This run uses the IHP SG13G2 PDK with a modified .lib file. The gates' delay, capacitance and power values were changed, so the results differ from those of the original IHP SG13G2. The other PDK files (.lef, .gds, wire RC) are unchanged.

<file path="config.mk">
export PLATFORM = ihp-sg13g2
export DESIGN_NAME = bus_arbiter2_flat
export DESIGN_NICKNAME = d
export VERILOG_FILES = /design/src/rtl/bus_arbiter2_if.sv /design/src/rtl/bus_arbiter2.sv /design/src/flat_wrapper.sv
export SDC_FILE = /design/constraint.sdc
export NUM_CORES = 1
export LEC_CHECK = 0
export CAP_MARGIN = 25
export CORE_AREA = 20 20 83 86
export DETAILED_ROUTE_END_ITERATION = 10
export DIE_AREA = 0 0 103 106
export DONT_BUFFER_PORTS = 1
export GPL_TIMING_DRIVEN = 1
export LIB_FILES = /design/modified/sg13g2_stdcell_typ_1p20V_25C.lib
export PLACE_DENSITY = 0.53
export SETUP_SLACK_MARGIN = 0.2
export SLEW_MARGIN = 40
export SYNTH_ARGS = -nofsm -noshare
export SYNTH_HDL_FRONTEND = slang
export SYNTH_SLANG_ARGS = --single-unit
</file>
<file path="constraint.sdc">
create_clock -name clk -period 2.5 [get_ports clk]
set_input_delay 0.375 -clock clk [delete_from_list [all_inputs] [get_ports clk]]
set_output_delay 0.375 -clock clk [all_outputs]
set_load 0.05 [all_outputs]
</file>
<file path="src/rtl/bus_arbiter2_if.sv">
// Bus-request interface between two requesters and the two-way tristate bus arbiter.
// req_x is a level held while the requester wants the bus; gnt_x/en_x are high only in cycles it owns the bus.
interface bus_arbiter2_if;
  logic req_a;
  logic req_b;
  logic gnt_a;
  logic gnt_b;
  logic en_a;
  logic en_b;
  logic sel;
  logic busy;

  modport master (
    output req_a,
    output req_b,
    input  gnt_a,
    input  gnt_b,
    input  en_a,
    input  en_b,
    input  sel,
    input  busy
  );

  modport slave (
    input  req_a,
    input  req_b,
    output gnt_a,
    output gnt_b,
    output en_a,
    output en_b,
    output sel,
    output busy
  );
endinterface

</file>
<file path="src/rtl/bus_arbiter2.sv">
// Two-requester round-robin arbiter for a shared 8-bit tristate bus, with bounded hold
// under contention and a one-cycle dead TURN state between owners.
module bus_arbiter2 #(
  parameter int MAX_HOLD = 8
) (
  input  logic              clk,
  input  logic              rst_n,
  bus_arbiter2_if.slave     bus,
  output logic [1:0]        dbg_state,
  output logic [7:0]        dbg_hold_cnt
);

  typedef enum logic [1:0] {
    IDLE  = 2'd0,
    GNT_A = 2'd1,
    GNT_B = 2'd2,
    TURN  = 2'd3
  } state_e;

  localparam logic [7:0] HOLD_LAST = 8'(MAX_HOLD - 1);

  generate
    if (MAX_HOLD < 2 || MAX_HOLD > 255) begin : g_bad_max_hold
      $error("bus_arbiter2: MAX_HOLD must be in 2..255");
    end
  endgenerate

  state_e     state_q, state_d;
  logic [7:0] hold_cnt_q, hold_cnt_d;
  // 1 = A owned the bus last, 0 = B; reset to B so A wins the first tie.
  logic       last_a_q, last_a_d;

  always_ff @(posedge clk or negedge rst_n) begin
    if (!rst_n) begin
      state_q    <= IDLE;
      hold_cnt_q <= 8'd0;
      last_a_q   <= 1'b0;
    end else begin
      state_q    <= state_d;
      hold_cnt_q <= hold_cnt_d;
      last_a_q   <= last_a_d;
    end
  end

  always_comb begin
    state_d    = state_q;
    hold_cnt_d = hold_cnt_q;
    last_a_d   = last_a_q;
    case (state_q)
      IDLE, TURN: begin
        hold_cnt_d = 8'd0;
        if (bus.req_a && (!bus.req_b || !last_a_q)) begin
          state_d  = GNT_A;
          last_a_d = 1'b1;
        end else if (bus.req_b) begin
          state_d  = GNT_B;
          last_a_d = 1'b0;
        end else begin
          state_d  = IDLE;
        end
      end
      GNT_A: begin
        if (!bus.req_a || (bus.req_b && hold_cnt_q == HOLD_LAST)) begin
          state_d    = TURN;
          hold_cnt_d = 8'd0;
        end else if (hold_cnt_q != HOLD_LAST) begin
          hold_cnt_d = hold_cnt_q + 8'd1;
        end
      end
      GNT_B: begin
        if (!bus.req_b || (bus.req_a && hold_cnt_q == HOLD_LAST)) begin
          state_d    = TURN;
          hold_cnt_d = 8'd0;
        end else if (hold_cnt_q != HOLD_LAST) begin
          hold_cnt_d = hold_cnt_q + 8'd1;
        end
      end
      default: begin
        state_d    = IDLE;
        hold_cnt_d = 8'd0;
      end
    endcase
  end

  // Outputs decode from registered state only, so reset drops the enables immediately.
  assign bus.gnt_a = (state_q == GNT_A);
  assign bus.en_a  = (state_q == GNT_A);
  assign bus.gnt_b = (state_q == GNT_B);
  assign bus.en_b  = (state_q == GNT_B);
  assign bus.sel   = last_a_q;
  assign bus.busy  = (state_q != IDLE);

  assign dbg_state    = state_q;
  assign dbg_hold_cnt = hold_cnt_q;

  a_en_exclusive: assert property (@(posedge clk) disable iff (!rst_n) !(bus.en_a && bus.en_b));

endmodule

</file>
<file path="src/flat_wrapper.sv">
// flat-port wrapper written by rule: the top's interface ports become plain ports
module bus_arbiter2_flat 
#(
  parameter int MAX_HOLD = 8
)
  (clk, rst_n, dbg_state, dbg_hold_cnt, bus_req_a, bus_req_b, bus_gnt_a, bus_gnt_b, bus_en_a, bus_en_b, bus_sel, bus_busy);
  bus_arbiter2_if bus_i ();
  input  logic clk;
  input  logic rst_n;
  output logic [1:0] dbg_state;
  output logic [7:0] dbg_hold_cnt;
  input wire logic [$bits(bus_i.req_a)-1:0] bus_req_a;
  input wire logic [$bits(bus_i.req_b)-1:0] bus_req_b;
  output wire logic [$bits(bus_i.gnt_a)-1:0] bus_gnt_a;
  output wire logic [$bits(bus_i.gnt_b)-1:0] bus_gnt_b;
  output wire logic [$bits(bus_i.en_a)-1:0] bus_en_a;
  output wire logic [$bits(bus_i.en_b)-1:0] bus_en_b;
  output wire logic [$bits(bus_i.sel)-1:0] bus_sel;
  output wire logic [$bits(bus_i.busy)-1:0] bus_busy;
  assign bus_i.req_a = bus_req_a;
  assign bus_i.req_b = bus_req_b;
  assign bus_gnt_a = bus_i.gnt_a;
  assign bus_gnt_b = bus_i.gnt_b;
  assign bus_en_a = bus_i.en_a;
  assign bus_en_b = bus_i.en_b;
  assign bus_sel = bus_i.sel;
  assign bus_busy = bus_i.busy;
  bus_arbiter2 #(.MAX_HOLD(MAX_HOLD)) u_core (.clk(clk), .rst_n(rst_n), .bus(bus_i), .dbg_state(dbg_state), .dbg_hold_cnt(dbg_hold_cnt));
endmodule
</file>
<file path="ihp-sg13g2_excerpts/config.mk">
# From ihp-sg13g2/config.mk (excerpt)
# A value set with ?= is a default, which the design's own settings replace.
export DONT_USE_CELLS += \
sg13g2_lgcp_1 \
sg13g2_sighold \
sg13g2_slgcp_1 \
sg13g2_dfrbp_2
export CORE_MARGIN ?= 17.5
export PLACE_DENSITY ?= 0.65
export MIN_ROUTING_LAYER    ?= Metal2
export MAX_ROUTING_LAYER    ?= Metal5
</file>
<file path="ihp-sg13g2_excerpts/tech.lef">
# From ihp-sg13g2/lef/sg13g2_tech.lef (excerpt)
LAYER Metal2
  TYPE ROUTING ;
  DIRECTION VERTICAL ;
  PITCH 0.48 ;
  WIDTH 0.20 ;
END Metal2
LAYER Metal3
  TYPE ROUTING ;
  DIRECTION HORIZONTAL ;
  PITCH 0.42 ;
  WIDTH 0.20 ;
END Metal3
LAYER Metal4
  TYPE ROUTING ;
  DIRECTION VERTICAL ;
  PITCH 0.48 ;
  WIDTH 0.20 ;
END Metal4
LAYER Metal5
  TYPE ROUTING ;
  DIRECTION HORIZONTAL ;
  PITCH 0.42 ;
  WIDTH 0.20 ;
END Metal5
# From ihp-sg13g2/lef/sg13g2_stdcell.lef (excerpt)
SITE CoreSite
  CLASS CORE ;
  SIZE 0.48 BY 3.78 ;
END CoreSite
</file>
<file path="ihp-sg13g2_excerpts/setRC.tcl">
# From ihp-sg13g2/setRC.tcl (excerpt)
# kohm/um and pF/um, for estimates until the routed wires are extracted.
set_layer_rc -layer Metal2 -resistance 2.53519E-03 -capacitance 1.69121E-04
set_layer_rc -layer Metal3 -resistance 1.54329E-03 -capacitance 1.82832E-04
set_layer_rc -layer Metal4 -resistance 6.31424E-04 -capacitance 1.66454E-04
set_layer_rc -layer Metal5 -resistance 6.84051E-04 -capacitance 8.57431E-05
set_wire_rc -signal -resistance 2.07259E-03 -capacitance 1.73072E-04
set_wire_rc -clock -resistance 2.48603E-03 -capacitance 1.44812E-04
</file>
<file path="ihp-sg13g2_excerpts/modified/cells.lib">
/* modified .lib: these are not the original PDK's values */
/* An excerpt, not the whole library; the values are the modified ones that the flow read. Cells:
   for some kinds of gate, the type with the most total area after synthesis of run 1. It also
   covers part of the worst setup path after synthesis of run 1. Delay tables are given for some
   arcs of that path, cut to the rows and columns near its slews and loads. Further tables are
   examples, with their first few index points only. Everything else is left out. */
/* /design/modified/sg13g2_stdcell_typ_1p20V_25C.lib (modified) */
library (sg13g2_stdcell_typ_1p20V_25C) {
  delay_model : table_lookup;
  capacitive_load_unit (1,pf);
  leakage_power_unit : "1pW";
  time_unit : "1ns";
  voltage_unit : "1V";
  nom_voltage : 1.2;
  power_lut_template (POWER_7x7ds1) {
    variable_1 : input_transition_time;
    variable_2 : total_output_net_capacitance;
  }
  lu_table_template (TIMING_DELAY_7x7ds1) {
    variable_1 : input_net_transition;
    variable_2 : total_output_net_capacitance;
  }
  power_lut_template (passive_POWER_7x1ds1) {
    variable_1 : input_transition_time;
  }
  cell (sg13g2_a21oi_1) {
    area : 9.072;
    cell_leakage_power : 148.82;
    pin (Y) {
      direction : "output";
      function : "!((A1*A2)+B1)";
      max_capacitance : 0.3;
      timing () {
        related_pin : "A1";
        timing_sense : negative_unate;
        timing_type : combinational;
        cell_rise (TIMING_DELAY_7x7ds1) {
          index_1 ("0.0186, 0.0966");
          index_2 ("0.001, 0.0234, 0.039");
          values ( \
            "0.0375282, 0.142962, 0.214989", \
            "0.0581182, 0.16893, 0.241295" \
          );
        }
      }
      internal_power () {
        related_pin : "B1";
        rise_power (POWER_7x7ds1) {
          index_1 ("0.0186, 0.0966");
          index_2 ("0.001, 0.0234, 0.039");
          values ( \
            "0.00171973, 0.00206285, 0.0020312", \
            "0.00167415, 0.00187201, 0.00190884" \
          );
        }
      }
    }
    pin (A1) {
      direction : "input";
      capacitance : 0.00280295;
      rise_capacitance : 0.00277691;
      fall_capacitance : 0.00282899;
    }
    pin (A2) {
      direction : "input";
      capacitance : 0.00283603;
      rise_capacitance : 0.00287911;
      fall_capacitance : 0.00279294;
    }
    pin (B1) {
      direction : "input";
      capacitance : 0.00267681;
      rise_capacitance : 0.00274238;
      fall_capacitance : 0.00261124;
    }
  }
  cell (sg13g2_and4_1) {
    area : 14.5152;
    cell_leakage_power : 279.513;
    pin (X) {
      direction : "output";
      function : "(A*B*C*D)";
      max_capacitance : 0.3;
      timing () {
        related_pin : "A";
        timing_sense : positive_unate;
        timing_type : combinational;
        cell_rise (TIMING_DELAY_7x7ds1) {
          index_1 ("0.0186, 0.0966, 0.174");
          index_2 ("0.001, 0.0234, 0.039");
          values ( \
            "0.141091, 0.243846, 0.30035", \
            "0.178386, 0.281992, 0.338396", \
            "0.208847, 0.31359, 0.370369" \
          );
        }
      }
    }
    pin (A) {
      direction : "input";
      capacitance : 0.00244086;
      rise_capacitance : 0.00242709;
      fall_capacitance : 0.00245463;
    }
    pin (B) {
      direction : "input";
      capacitance : 0.00257066;
      rise_capacitance : 0.00260617;
      fall_capacitance : 0.00253515;
    }
    pin (C) {
      direction : "input";
      capacitance : 0.00256593;
      rise_capacitance : 0.00261102;
      fall_capacitance : 0.00252083;
    }
    pin (D) {
      direction : "input";
      capacitance : 0.00257412;
      rise_capacitance : 0.00262894;
      fall_capacitance : 0.0025193;
    }
  }
  cell (sg13g2_buf_1) {
    area : 7.2576;
    pin (X) {
      direction : "output";
      function : "A";
      max_capacitance : 0.3;
      timing () {
        related_pin : "A";
        timing_sense : positive_unate;
        timing_type : combinational;
        cell_rise (TIMING_DELAY_7x7ds1) {
          index_1 ("0.174, 0.3294, 0.6408");
          index_2 ("0.039, 0.0648");
          values ( \
            "0.175761, 0.234749", \
            "0.201873, 0.260594", \
            "0.239536, 0.298182" \
          );
        }
      }
    }
    pin (A) {
      direction : "input";
      capacitance : 0.00215022;
      rise_capacitance : 0.00217809;
      fall_capacitance : 0.00212235;
    }
  }
  cell (sg13g2_buf_8) {
    area : 23.5872;
    cell_leakage_power : 1032.11;
    pin (X) {
      direction : "output";
      function : "A";
      max_capacitance : 2.4;
    }
    pin (A) {
      direction : "input";
      capacitance : 0.00813749;
      rise_capacitance : 0.00827341;
      fall_capacitance : 0.00800158;
    }
  }
  cell (sg13g2_dfrbpq_1) {
    area : 48.9888;
    cell_leakage_power : 1102.71;
    pin (Q) {
      direction : "output";
      function : "IQ";
      max_capacitance : 0.3;
      timing () {
        related_pin : "CLK";
        timing_sense : non_unate;
        timing_type : rising_edge;
        cell_fall (TIMING_DELAY_7x7ds1) {
          index_1 ("0.0186, 0.0966");
          index_2 ("0.039, 0.0648");
          values ( \
            "0.285165, 0.352005", \
            "0.329476, 0.39628" \
          );
        }
      }
    }
    pin (CLK) {
      direction : "input";
      capacitance : 0.00246502;
      rise_capacitance : 0.00264272;
      fall_capacitance : 0.00225769;
      internal_power () {
        rise_power (passive_POWER_7x1ds1) {
          index_1 ("0.0186, 0.0966");
          values ( \
            "0.00640714, 0.00618309" \
          );
        }
      }
    }
    pin (D) {
      direction : "input";
      capacitance : 0.00126346;
      rise_capacitance : 0.00125448;
      fall_capacitance : 0.00127245;
    }
    pin (RESET_B) {
      direction : "input";
      capacitance : 0.00452713;
      rise_capacitance : 0.00453597;
      fall_capacitance : 0.00451976;
    }
    ff (IQ,IQN) {
      clear : "RESET_B'";
      clocked_on : "CLK";
      next_state : "D";
    }
  }
  cell (sg13g2_inv_1) {
    area : 5.4432;
    cell_leakage_power : 74.9738;
    pin (Y) {
      direction : "output";
      function : "!(A)";
      max_capacitance : 0.3;
      timing () {
        related_pin : "A";
        timing_sense : negative_unate;
        timing_type : combinational;
        cell_rise (TIMING_DELAY_7x7ds1) {
          index_1 ("0.0186, 0.0966");
          index_2 ("0.0234, 0.039, 0.0648, 0.108");
          values ( \
            "0.107819, 0.162734, 0.253384, 0.405009", \
            "0.161771, 0.218874, 0.309818, 0.461579" \
          );
        }
      }
    }
    pin (A) {
      direction : "input";
      capacitance : 0.00275275;
      rise_capacitance : 0.00280243;
      fall_capacitance : 0.00270308;
    }
  }
  cell (sg13g2_nand2_1) {
    area : 7.2576;
    cell_leakage_power : 137.305;
    pin (Y) {
      direction : "output";
      function : "!(A*B)";
      max_capacitance : 0.3;
    }
    pin (A) {
      direction : "input";
      capacitance : 0.00239532;
      rise_capacitance : 0.00242994;
      fall_capacitance : 0.0023607;
    }
    pin (B) {
      direction : "input";
      capacitance : 0.00247184;
      rise_capacitance : 0.0025697;
      fall_capacitance : 0.00237397;
    }
  }
  cell (sg13g2_nand2b_2) {
    area : 14.5152;
    pin (Y) {
      direction : "output";
      function : "!(!A_N*B)";
      max_capacitance : 0.6;
      timing () {
        related_pin : "A_N";
        timing_sense : positive_unate;
        timing_type : combinational;
        cell_fall (TIMING_DELAY_7x7ds1) {
          index_1 ("0.174, 0.3294");
          index_2 ("0.001, 0.0468");
          values ( \
            "0.102492, 0.175306", \
            "0.129175, 0.2037" \
          );
        }
      }
    }
    pin (A_N) {
      direction : "input";
      capacitance : 0.00182573;
      rise_capacitance : 0.00185263;
      fall_capacitance : 0.00179884;
    }
    pin (B) {
      direction : "input";
      capacitance : 0.004661;
      rise_capacitance : 0.00473796;
      fall_capacitance : 0.00458404;
    }
  }
  cell (sg13g2_nor2_1) {
    area : 7.2576;
    cell_leakage_power : 125.214;
    pin (Y) {
      direction : "output";
      function : "!(A+B)";
      max_capacitance : 0.3;
      timing () {
        related_pin : "A";
        timing_sense : negative_unate;
        timing_type : combinational;
        cell_rise (TIMING_DELAY_7x7ds1) {
          index_1 ("0.0186, 0.0966");
          index_2 ("0.001, 0.0234");
          values ( \
            "0.030622, 0.126229", \
            "0.0478957, 0.148949" \
          );
        }
      }
      internal_power () {
        related_pin : "B";
        rise_power (POWER_7x7ds1) {
          index_1 ("0.0186, 0.0966");
          index_2 ("0.001, 0.0234, 0.039");
          values ( \
            "0.00176056, 0.00208986, 0.00209184", \
            "0.00169482, 0.00189022, 0.00191822" \
          );
        }
      }
    }
    pin (A) {
      direction : "input";
      capacitance : 0.00276702;
      rise_capacitance : 0.00274108;
      fall_capacitance : 0.00279295;
    }
    pin (B) {
      direction : "input";
      capacitance : 0.00265634;
      rise_capacitance : 0.00272342;
      fall_capacitance : 0.00258926;
    }
  }
  cell (sg13g2_o21ai_1) {
    area : 9.072;
    cell_leakage_power : 281.141;
    pin (Y) {
      direction : "output";
      function : "!((A1+A2)*B1)";
      max_capacitance : 0.3;
      timing () {
        related_pin : "A1";
        timing_sense : negative_unate;
        timing_type : combinational;
        cell_rise (TIMING_DELAY_7x7ds1) {
          index_1 ("0.0186, 0.0966, 0.174");
          index_2 ("0.001, 0.0234, 0.039");
          values ( \
            "0.0621626, 0.207973, 0.307815", \
            "0.0886739, 0.23811, 0.338215", \
            "0.105912, 0.263901, 0.364373" \
          );
        }
      }
    }
    pin (A1) {
      direction : "input";
      capacitance : 0.00320297;
      rise_capacitance : 0.00329097;
      fall_capacitance : 0.00311497;
    }
    pin (A2) {
      direction : "input";
      capacitance : 0.00317357;
      rise_capacitance : 0.00335116;
      fall_capacitance : 0.00299598;
    }
    pin (B1) {
      direction : "input";
      capacitance : 0.00304915;
      rise_capacitance : 0.00313464;
      fall_capacitance : 0.00296366;
    }
  }
  cell (sg13g2_or2_1) {
    area : 9.072;
    cell_leakage_power : 194.173;
    pin (X) {
      direction : "output";
      function : "(A+B)";
      max_capacitance : 0.3;
      timing () {
        related_pin : "A";
        timing_sense : positive_unate;
        timing_type : combinational;
        cell_rise (TIMING_DELAY_7x7ds1) {
          index_1 ("0.0186, 0.0966");
          index_2 ("0.001, 0.0234, 0.039");
          values ( \
            "0.043966, 0.095426, 0.129304", \
            "0.0729537, 0.124822, 0.158741" \
          );
        }
      }
    }
    pin (A) {
      direction : "input";
      capacitance : 0.0021725;
      rise_capacitance : 0.00216418;
      fall_capacitance : 0.00218081;
    }
    pin (B) {
      direction : "input";
      capacitance : 0.00202147;
      rise_capacitance : 0.00206708;
      fall_capacitance : 0.00197584;
    }
  }
  cell (sg13g2_xor2_1) {
    area : 14.5152;
    cell_leakage_power : 234.718;
    pin (X) {
      direction : "output";
      function : "(A^B)";
      max_capacitance : 0.3;
      timing () {
        related_pin : "A";
        timing_sense : non_unate;
        timing_type : combinational;
        cell_rise (TIMING_DELAY_7x7ds1) {
          index_1 ("0.0186, 0.0966, 0.174");
          index_2 ("0.001, 0.0234");
          values ( \
            "0.0510918, 0.16588", \
            "0.0759855, 0.194677", \
            "0.0912195, 0.218918" \
          );
        }
      }
    }
    pin (A) {
      direction : "input";
      capacitance : 0.0052282;
      rise_capacitance : 0.00529042;
      fall_capacitance : 0.00516596;
    }
    pin (B) {
      direction : "input";
      capacitance : 0.00467341;
      rise_capacitance : 0.00474726;
      fall_capacitance : 0.00459955;
    }
  }
}
</file>
Results with the modified .lib:
; ---- After elaboration in Yosys (flattened, before gate mapping)
; Cells that the tools add are included.
[word_totals]
input_bits = 4
ff_bits = 11
elab_cells = 37
[op_classes]
n_reduce_logical = 15
n_addsub = 1
n_eq_ne = 7
muxes = 11
[ops]
columns = op, n
row1 = 8-bit 2-to-1 mux, 3
row2 = 8-bit case mux with 3 select lines, 1
row3 = 8-bit by 1-bit adder with 8-bit output (second input constant), 1
row4 = 8-bit by 3-bit equality test with 1-bit output (second input constant), 1
row5 = 2-bit 2-to-1 mux, 4
row6 = 8-bit by 3-bit != test with 1-bit output (second input constant), 1
row7 = 2-bit case mux with 3 select lines, 1
row8 = 2-bit equality test (second input constant), 2
row9 = 2-bit by 1-bit != test with 1-bit output (second input constant), 2
row10 = 2-bit AND reduction, 2
row11 = 2-bit nonzero test, 2
row12 = 1-bit logical AND, 3
row13 = 1-bit logical NOT, 3
row14 = 1-bit logical OR, 3
row15 = 2-bit by 1-bit equality test with 1-bit output (second input constant), 1
row16 = 2-bit logical NOT, 1
row17 = 1-bit 2-to-1 mux, 2
row18 = 2-bit OR reduction, 1

; ---- Depth between registers and ports, before layout
; Gate-level depths: netlist of run 1.
[logic_depth]
word_depth = 5
ltp_mapped = 6
ltp_nobuf = 5

; ---- Worst setup path after synthesis of run 1
; Ideal clock, no wire load.
[synth_path]
path_kind = reg2out
startpoint = register u_core.state_q[1], in the netlist u_core.dbg_state[1]
endpoint = output port bus_gnt_a
slack_ps = 1163
path_stages_with_launch = 4
t_arrival_ps = 962
cell_sequence = dfrbpq_1 -> nand2b_2 -> inv_1 -> buf_1
[synth_via]
elab_chain_len = 1
[synth_lines]
columns = element, line_no
row1 = from (decl), bus_arbiter2.sv:28  ; state_e state_q, state_d;
row2 = from (signal assigned), bus_arbiter2.sv:39  ; state_q <= state_d;
row3 = 2-bit by 1-bit equality test with 1-bit output, -
row4 = to (decl), flat_wrapper.sv:14  ; output wire logic [$bits(bus_i.gnt_a)-1:0] bus_gnt_a;
; Every way passes these cells.

; ---- Final worst setup path of run 1
[layout_path]
startpoint = register u_core.state_q[0], in the netlist u_core.dbg_state[0]
endpoint = output port bus_en_b
[layout_via]
elab_chain_len = 1
[layout_lines]
columns = element, line_no
row1 = 2-bit equality test, bus_arbiter2.sv:89  ; assign bus.en_b = (state_q == GNT_B);
row2 = to (decl), flat_wrapper.sv:17  ; output wire logic [$bits(bus_i.en_b)-1:0] bus_en_b;
; Every way passes these cells.

; ---- Cells and area after synthesis of run 1, for the excerpt's cell types
[synth_cells_by_type]
columns = cell, n, total_area_um2
row1 = dfrbpq_1, 11, 538.9
row2 = a21oi_1, 7, 63.5
row3 = nor2_1, 6, 43.5
row4 = xor2_1, 3, 43.5
row5 = nand2_1, 5, 36.3
row6 = and4_1, 2, 29.0
row7 = nand2b_2, 2, 29.0
row8 = inv_1, 5, 27.2
row9 = buf_8, 1, 23.6
row10 = buf_1, 2, 14.5
row11 = o21ai_1, 1, 9.1
row12 = or2_1, 1, 9.1
row13 = types not in the excerpt (11), 22, 241.2
row14 = all cells, 68, 1108.5

; ---- Cell delays on the worst setup path before layout of run 1
; Ideal clock, no wire load.
[synth_launch]
path_kind = reg2out
launch_clock_arrival_ns = 0.0000
[synth_path_arcs]
columns = cell, pins, edges, input_transition_ns, load_pF, arc_delay_ns, out_arrival_ns
row1 = dfrbpq_1, CLK->Q, rise->fall, 0.0000, 0.0586, 0.3253, 0.3253
row2 = nand2b_2, A_N->Y, fall->fall, 0.2146, 0.0132, 0.1289, 0.4542
row3 = inv_1, A->Y, fall->rise, 0.0638, 0.0632, 0.2804, 0.7346
row4 = buf_1, A->X, rise->rise, 0.3320, 0.0500, 0.2272, 0.9618
[synth_capture]
t_arrival_ns = 0.9618
required_time_ns = 2.1250
slack_ns = 1.1632

Results with the modified .lib:
==> flow_summary_export.csv, run 1 <==
group,metric,value,unit
clock_network,cts_buffers,3,
finish,multi_input_area,504,um2
setup_path,r2r_cells,4,
grt,grt_max_degree,12,
placement,place_inst,67,
sta,worstMarginPinSlew,0.375,ns
setup_path,startpoint,"u_core.dbg_state[0]",
logic_synthesis,synth_nets,72,
floorplan,design.portCount,20,
clock_network,cts_sinks,11,
finish,most-common-layout-cells,"dfrbpq_1 (11), a21oi_1 (7), nor2_1 (6), inv_1 (5), nand2_1 (5)",
finish,drive_gt1_share,16.9,%
sta,drv_fanout,0,
drt,wl_per_cell,26.9,um
sta,period_minus_slack,1.43,ns
clock_network,clk_pin_slew,0.05,ns
drt,postRouteAntennaNets,0,
clock_network,htree_levels,1,
logic_synthesis,synth-seq-cells,11,
power,vdd_ir_drop_max,2290,uV
logic_synthesis,synthDistinctLibCells,23,
sta,fin_crit_sh,57.4,%
grt,grt_pass1_wl,2.93,mm
clock_network,cts_tree,"done",
floorplan,num_rows,16,
finish,fillerInstances,254,
sta,setup_ws,1.07,ns
clock_network,clk_path_buf_depth,2,
power,power_density,430,nW/um2
logic_synthesis,syn_area_per_cell,16.3,um2
setup_path,critPathMaxFanout,5,
status,outcome,"finished clean",
drt,viasPerCell,6.48,
placement,port_buffers,0,
setup_path,worstSetupPathType,"register to output port",
clock_network,insertion_delay,0.13,ns
logic_synthesis,syn-cell-area,1110,um2
placement,pre_cts_ws,1.21,ns
finish,stdcell_count,71,
setup_path,startpoint_type,"register",
clock_network,root_buffer,"buf_2",
drt,vias,460,
sta,setup_viol,0,
logic_synthesis,synth-seq-area-share,48.6,%
grt,track_usage,2.58,%
sta,hold_viol_final,0,
floorplan,dieArea,10900,um2
sta,rsz0062_at_grt,"false",
finish,area.growth.synth_to_final,1.15,%
clock_network,holdBufCountCts,0,
floorplan,initial_utilization,29.4,%
drt,routed_wl,1.91,mm
drt,drtPass1Iterations,4,
sta,clock_skew,0.00708,ns
logic_synthesis,ys_warn_count,1,
setup_path,rr_endpoint,"u_core.dbg_hold_cnt[0]",
placement,place_congestion,0.521,
sta,fmax,697,MHz
sta,slew_viol_final,0,
grt,grt_pass1_vias,440,
grt,grt.overflow.total,0,
floorplan,die_h,106,um
floorplan,coreArea,3770,um2
sta,final.setup.tns,0,ns
drt,drc,0,
floorplan,dieWidth,103,um
setup_path,worstPathRequired,2.12,ns
setup_path,critPathCapture,"bus_en_b",
grt,antenna_found_initial,0,
drt,drt_iter0_drc,22,
clock_network,cts_resized,0,
setup_path,r2r_start,"u_core.dbg_hold_cnt[0]",
clock_network,postCtsSetupBuffers,0,
finish,ff_latch_area,539,um2
finish,nets,76,
finish,n_antenna_cell,0,
placement,dp_hpwl,1.50,mm
setup_path,end_kind,"output port",
setup_path,rrSetupSlack,1.21,ns
sta,holdWs,0.336,ns
hold_path,hold_class,"primary input to register",
setup_path,crit_arrival,1.06,ns
finish,final_common_cell,"dfrbpq_1",
floorplan,taps,0,
run,maxCapViolCount,0,
sta,maxSlewHeadroom,85.0,%
logic_synthesis,syn_inst,68,
power,leakage,0.403,uW
metrics by stage:
stage	util [%]	area [um2]	power, uW
6_report	29.7	1120	482
4_1_cts	29.7	1120	492
3_5_place_dp	28.7	1090	426
5_1_grt	29.7	1120	515
2_1_floorplan	-	1110	410
3_3_place_gp	28.7	1090	423
cells by family (layout without fill, tap and decap cells):
family                 after synthesis  count (layout)  share of synthesized area, %
flip-flops                          11              11                          48.6
AND/OR/NAND/NOR                     32              32                          28.3
XOR/XNOR                             5               5                          6.55
AO/OA/AOI/OAI                       12              12                          10.6
buffers and inverters                8              11                          5.89
registers in the layout, indices dropped and copies added, names as in the netlist:
name and flops:
u_core.dbg_hold_cnt 8, u_core.dbg_state 2, u_core.bus.sel 1
worst min-delay path by stage:
stage,startpoint,endpoint,slack [ns],depth (start not counted)
after floorplan,u_core.bus.sel,u_core.bus.sel,0.45,2
after global placement,bus_req_a,u_core.bus.sel,0.48,2
after detailed placement,rst_n,u_core.dbg_hold_cnt[0],0.49,0
after CTS,bus_req_a,u_core.bus.sel,0.33,2
after global routing,rst_n,u_core.dbg_hold_cnt[2],0.33,0
final,bus_req_a,u_core.bus.sel,0.34,2
synth_stat cells:
cell type	n	area share [%]
a21o_1	1	1.1
a21oi_1	7	5.7
a22oi_1	3	2.9
and2_2	1	0.98
and4_1	2	2.6
buf_1	2	1.3
buf_8	1	2.1
dfrbpq_1	11	49
inv_1	5	2.5
nand2_1	5	3.3
nand2b_2	2	2.6
nand3_1	4	3.3
nand4_1	2	2.0
nor2_1	6	3.9
nor2_2	4	3.9
nor2b_1	1	0.82
nor3_1	2	1.6
nor3_2	1	1.5
nor4_1	1	0.98
o21ai_1	1	0.82
or2_1	1	0.82
xnor2_1	2	2.6
xor2_1	3	3.9
report_power, final:
group / switching, uW / internal [uW] / total [uW]
Combinational: 122 / 39.0 / 161
Sequential: 89.4 / 167 / 257
Clock: 32.8 / 30.9 / 64.1
final cells by class:
type	count	area share [%]
clock buffer	4	3.24
multi-input combinational	49	45.0
sequential	11	48.1
inverter	5	2.43
timing repair buffer	2	1.29
metal layers:
layer	up-vias	GRT usage (%)	wire length, um
Metal3	2	4.97	1020
Metal1	247	-	-
Metal4	0	0	2
Metal5	-	0	0
Metal2	211	5.38	883
critical path, cell delays in order (launching register included):
cell	delay, ns
dfrbpq_1	0.37
nand2b_2	0.14
inv_1	0.11
buf_1	0.31
(Power assumes the default switching activity.)
==> run 2: changes to the inputs <==
--- a/config.mk
+++ b/config.mk
@@ -5,6 +5,7 @@
 export SDC_FILE = /design/constraint.sdc
 export NUM_CORES = 1
 export LEC_CHECK = 0
+export ABC_AREA = 1
 export CAP_MARGIN = 25
 export CORE_AREA = 20 20 83 86
 export DETAILED_ROUTE_END_ITERATION = 10
@@ -12,7 +13,7 @@
 export DONT_BUFFER_PORTS = 1
 export GPL_TIMING_DRIVEN = 1
 export LIB_FILES = /design/modified/sg13g2_stdcell_typ_1p20V_25C.lib
-export PLACE_DENSITY = 0.53
+export PLACE_DENSITY = 0.52
 export SETUP_SLACK_MARGIN = 0.2
 export SLEW_MARGIN = 40
 export SYNTH_ARGS = -nofsm -noshare
==> constraint.sdc (replaced) <==
create_clock -name clk -period 1.4 [get_ports clk]
set_input_delay 0.21 -clock clk [delete_from_list [all_inputs] [get_ports clk]]
set_output_delay 0.21 -clock clk [all_outputs]
set_load 0.05 [all_outputs]
Results with the modified .lib:
==> run 2 against run 1 <==
  * Sequential share of layout area down 3.0 points
  * First-iteration DRC count grew 68%
  * Flip-flop and latch count unchanged
  * Die area stayed put
  * Non-clock buffer count rose by 7
  * Critical endpoint is now bus_gnt_b
  * Combinational power grew to 2.5 times the previous value
  * Sequential power up 38%
  * Largest cell class unchanged
  * Synthesized cell count grew 15%
==> flow_summary_export.csv, run 2 <==
group,metric,value,unit
placement,dp_hpwl,1.67,mm
logic_synthesis,ys_top_cells_by_area,"dfrbpq_1 (49%), nand2_1 (8.5%), nor2_1 (7.2%), a21oi_1 (4.1%), nand3_1 (4.1%)",
setup_path,critPathMaxFanout,3,
clock_network,clk_path_buf_depth,2,
floorplan,dieArea,10900,um2
logic_synthesis,netlist.top_cell.by_area,"dfrbpq_1",
drt,vias,504,
finish,area.growth.synth_to_final,8.21,%
hold_path,hold_class,"primary input to async pin",
sta,period_minus_slack,1.01,ns
logic_synthesis,synth-seq-area-share,48.8,%
drt,wirelength_metal2,1.18,mm
power,power_density,741,nW/um2
logic_synthesis,syn-cell-area,1100,um2
sta,hold_viol_final,0,
clock_network,cts_sinks,11,
logic_synthesis,synth_nets,82,
setup_path,worstSetupPathType,"register to output port",
grt,grt_pass1_wl,3.25,mm
clock_network,htree_levels,1,
finish,most-common-layout-cells,"nand2_1 (13), nor2_1 (11), dfrbpq_1 (11), inv_1 (8), buf_1 (7)",
power,leakage,0.381,uW
floorplan,initial_utilization,29.3,%
sta,rsz0062_at_grt,"false",
power,power.total,886,uW
power,vdd_ir_drop_max,2510,uV
logic_synthesis,synth_top_cell_area_share,48.8,%
logic_synthesis,synth-seq-cells,11,
logic_synthesis,syn_area_per_cell,14.2,um2
placement,place_congestion,0.480,
floorplan,design.portCount,20,
logic_synthesis,synthMuxAreaShare,0,%
drt,postRouteAntennaNets,0,
logic_synthesis,yosys-top-cells-count,"nand2_1 (13), dfrbpq_1 (11), nor2_1 (11)",
setup_path,cp_slowest_cell,"dfrbpq_1",
sta,clock_skew,0.00200,ns
drt,wl_per_cell,23.0,um
drt,viasPerCell,5.66,
clock_network,cts_tree,"done",
logic_synthesis,syn_inst,78,
sta,drv_fanout,0,
floorplan,num_rows,16,
setup_path,startpoint_type,"register",
setup_path,cpPeakStageDelay,0.24,ns
logic_synthesis,synth-simple-area-share,37.9,%
setup_path,crit_family,"buffers and inverters",
finish,largest_register_ffs,8,
sta,final.setup.tns,0,ns
finish,nets,94,
clock_network,insertion_delay,0.13,ns
grt,track_usage,2.80,%
setup_path,startpoint,"u_core.dbg_state[0]",
finish,n_antenna_cell,0,
clock_network,cts_buffers,3,
grt,grt_max_degree,12,
sta,fin_crit_sh,72.2,%
setup_path,crit_arrival,0.80,ns
drt,routed_wl,2.05,mm
clock_network,cts_resized,0,
sta,setup_viol,0,
floorplan,dieWidth,103,um
drt,drtPass1Iterations,4,
sta,worstMarginPinSlew,0.372,ns
finish,final_cell_area,1200,um2
grt,antenna_found_initial,0,
placement,port_buffers,0,
sta,fmax,989,MHz
setup_path,end_kind,"output port",
grt,grt.overflow.total,0,
setup_path,rr_endpoint,"u_core.dbg_hold_cnt[6]",
logic_synthesis,ys_warn_count,1,
clock_network,postCtsSetupBuffers,0,
drt,dr_wl_metal3,853,um
setup_path,r2r_start,"u_core.dbg_hold_cnt[5]",
drt,drc,0,
drt,metal4WireLength,13,um
run,maxCapViolCount,0,
setup_path,worstPathRequired,1.19,ns
clock_network,clk_pin_slew,0.05,ns
setup_path,cp_cell_sequence,"buf_1 > nor2_2 > buf_2",
logic_synthesis,synth.most_common_cell,"nand2_1",
clock_network,root_buffer,"buf_2",
setup_path,critPathBufInv,2,
logic_synthesis,synth-compound-area-share,6.08,%
finish,fillerInstances,271,
logic_synthesis,synthXorXnorAreaFrac,1.31,%
setup_path,r2r_cells,4,
logic_synthesis,synthDistinctLibCells,20,
logic_synthesis,synth_comb_area_leader,"simple AND/OR/NAND/NOR gates",
floorplan,coreArea,3770,um2
setup_path,rrSetupSlack,0.46,ns
sta,maxSlewHeadroom,85.2,%
placement,dpl-instance-area,1160,um2
grt,grt_pass1_vias,477,
drt,drt_iter0_drc,37,
sta,slew_viol_final,0,
logic_synthesis,ys.flop_type,"dfrbpq_1",
finish,final_common_cell,"nand2_1",
status,outcome,"finished clean",
finish,drive_gt1_share,15.7,%
floorplan,die_h,106,um
floorplan,taps,0,
clock_network,holdBufCountCts,0,
run 2: metrics by stage:
stage	cells	setup WS (ns)	hold slack (ns)	util (%)
final	89	0.389	0.186	31.7
after detailed placement	85	0.481	0.320	30.7
after global placement	85	0.468	0.320	30.7
after CTS	89	0.368	0.183	31.7
after global routing	89	0.295	0.163	31.7
after floorplan	78	0.335	0.320	-
run 2: final cells by class:
type	count	area (um2)	area share, %
timing repair buffer	9	68.9	5.77
multi-input combinational	56	501	41.9
clock buffer	4	36.3	3.03
sequential	11	539	45.1
inverter	9	50.8	4.25
run 2: how the worst max path moves through the flow:
stage / endpoint / cells after the start
finish: bus_gnt_b / 3
global route: bus_gnt_b / 3
CTS: bus_gnt_b / 3
detailed placement: u_core.dbg_hold_cnt[6] / 4
global placement: u_core.dbg_hold_cnt[5] / 6
floorplan: bus_gnt_b / 3
run 2: metal layers:
layer | vias up | share of wire, % | GRT usage, %
Metal1 | 282 | - | -
Metal2 | 220 | 58 | 7.72
Metal3 | 2 | 42 | 4.05
Metal4 | 0 | 0.63 | 0
Metal5 | - | 0 | 0
run 2: cells by family (layout without fill, tap and decap cells):
kind of cell / count (synthesis) / count (layout)
buffers and inverters: 11 / 22
and+or+nand+nor: 48 / 48
DFF: 11 / 11
xor gates and xnor gates: 1 / 1
AOI/OAI and AO/OA: 7 / 7
run 2: report_power, final:
group,switching [uW],internal [uW]
clock network,64.3,55.3
registers,56.5,299
logic,323,87.2
total,444,441
run 2: worst reg2reg max path, stage delays in order (launching register included):
cell and delay (ns):
dfrbpq_1 0.45, inv_1 0.11, nor3_1 0.12, nor2_1 0.05
nor3_2 0.07
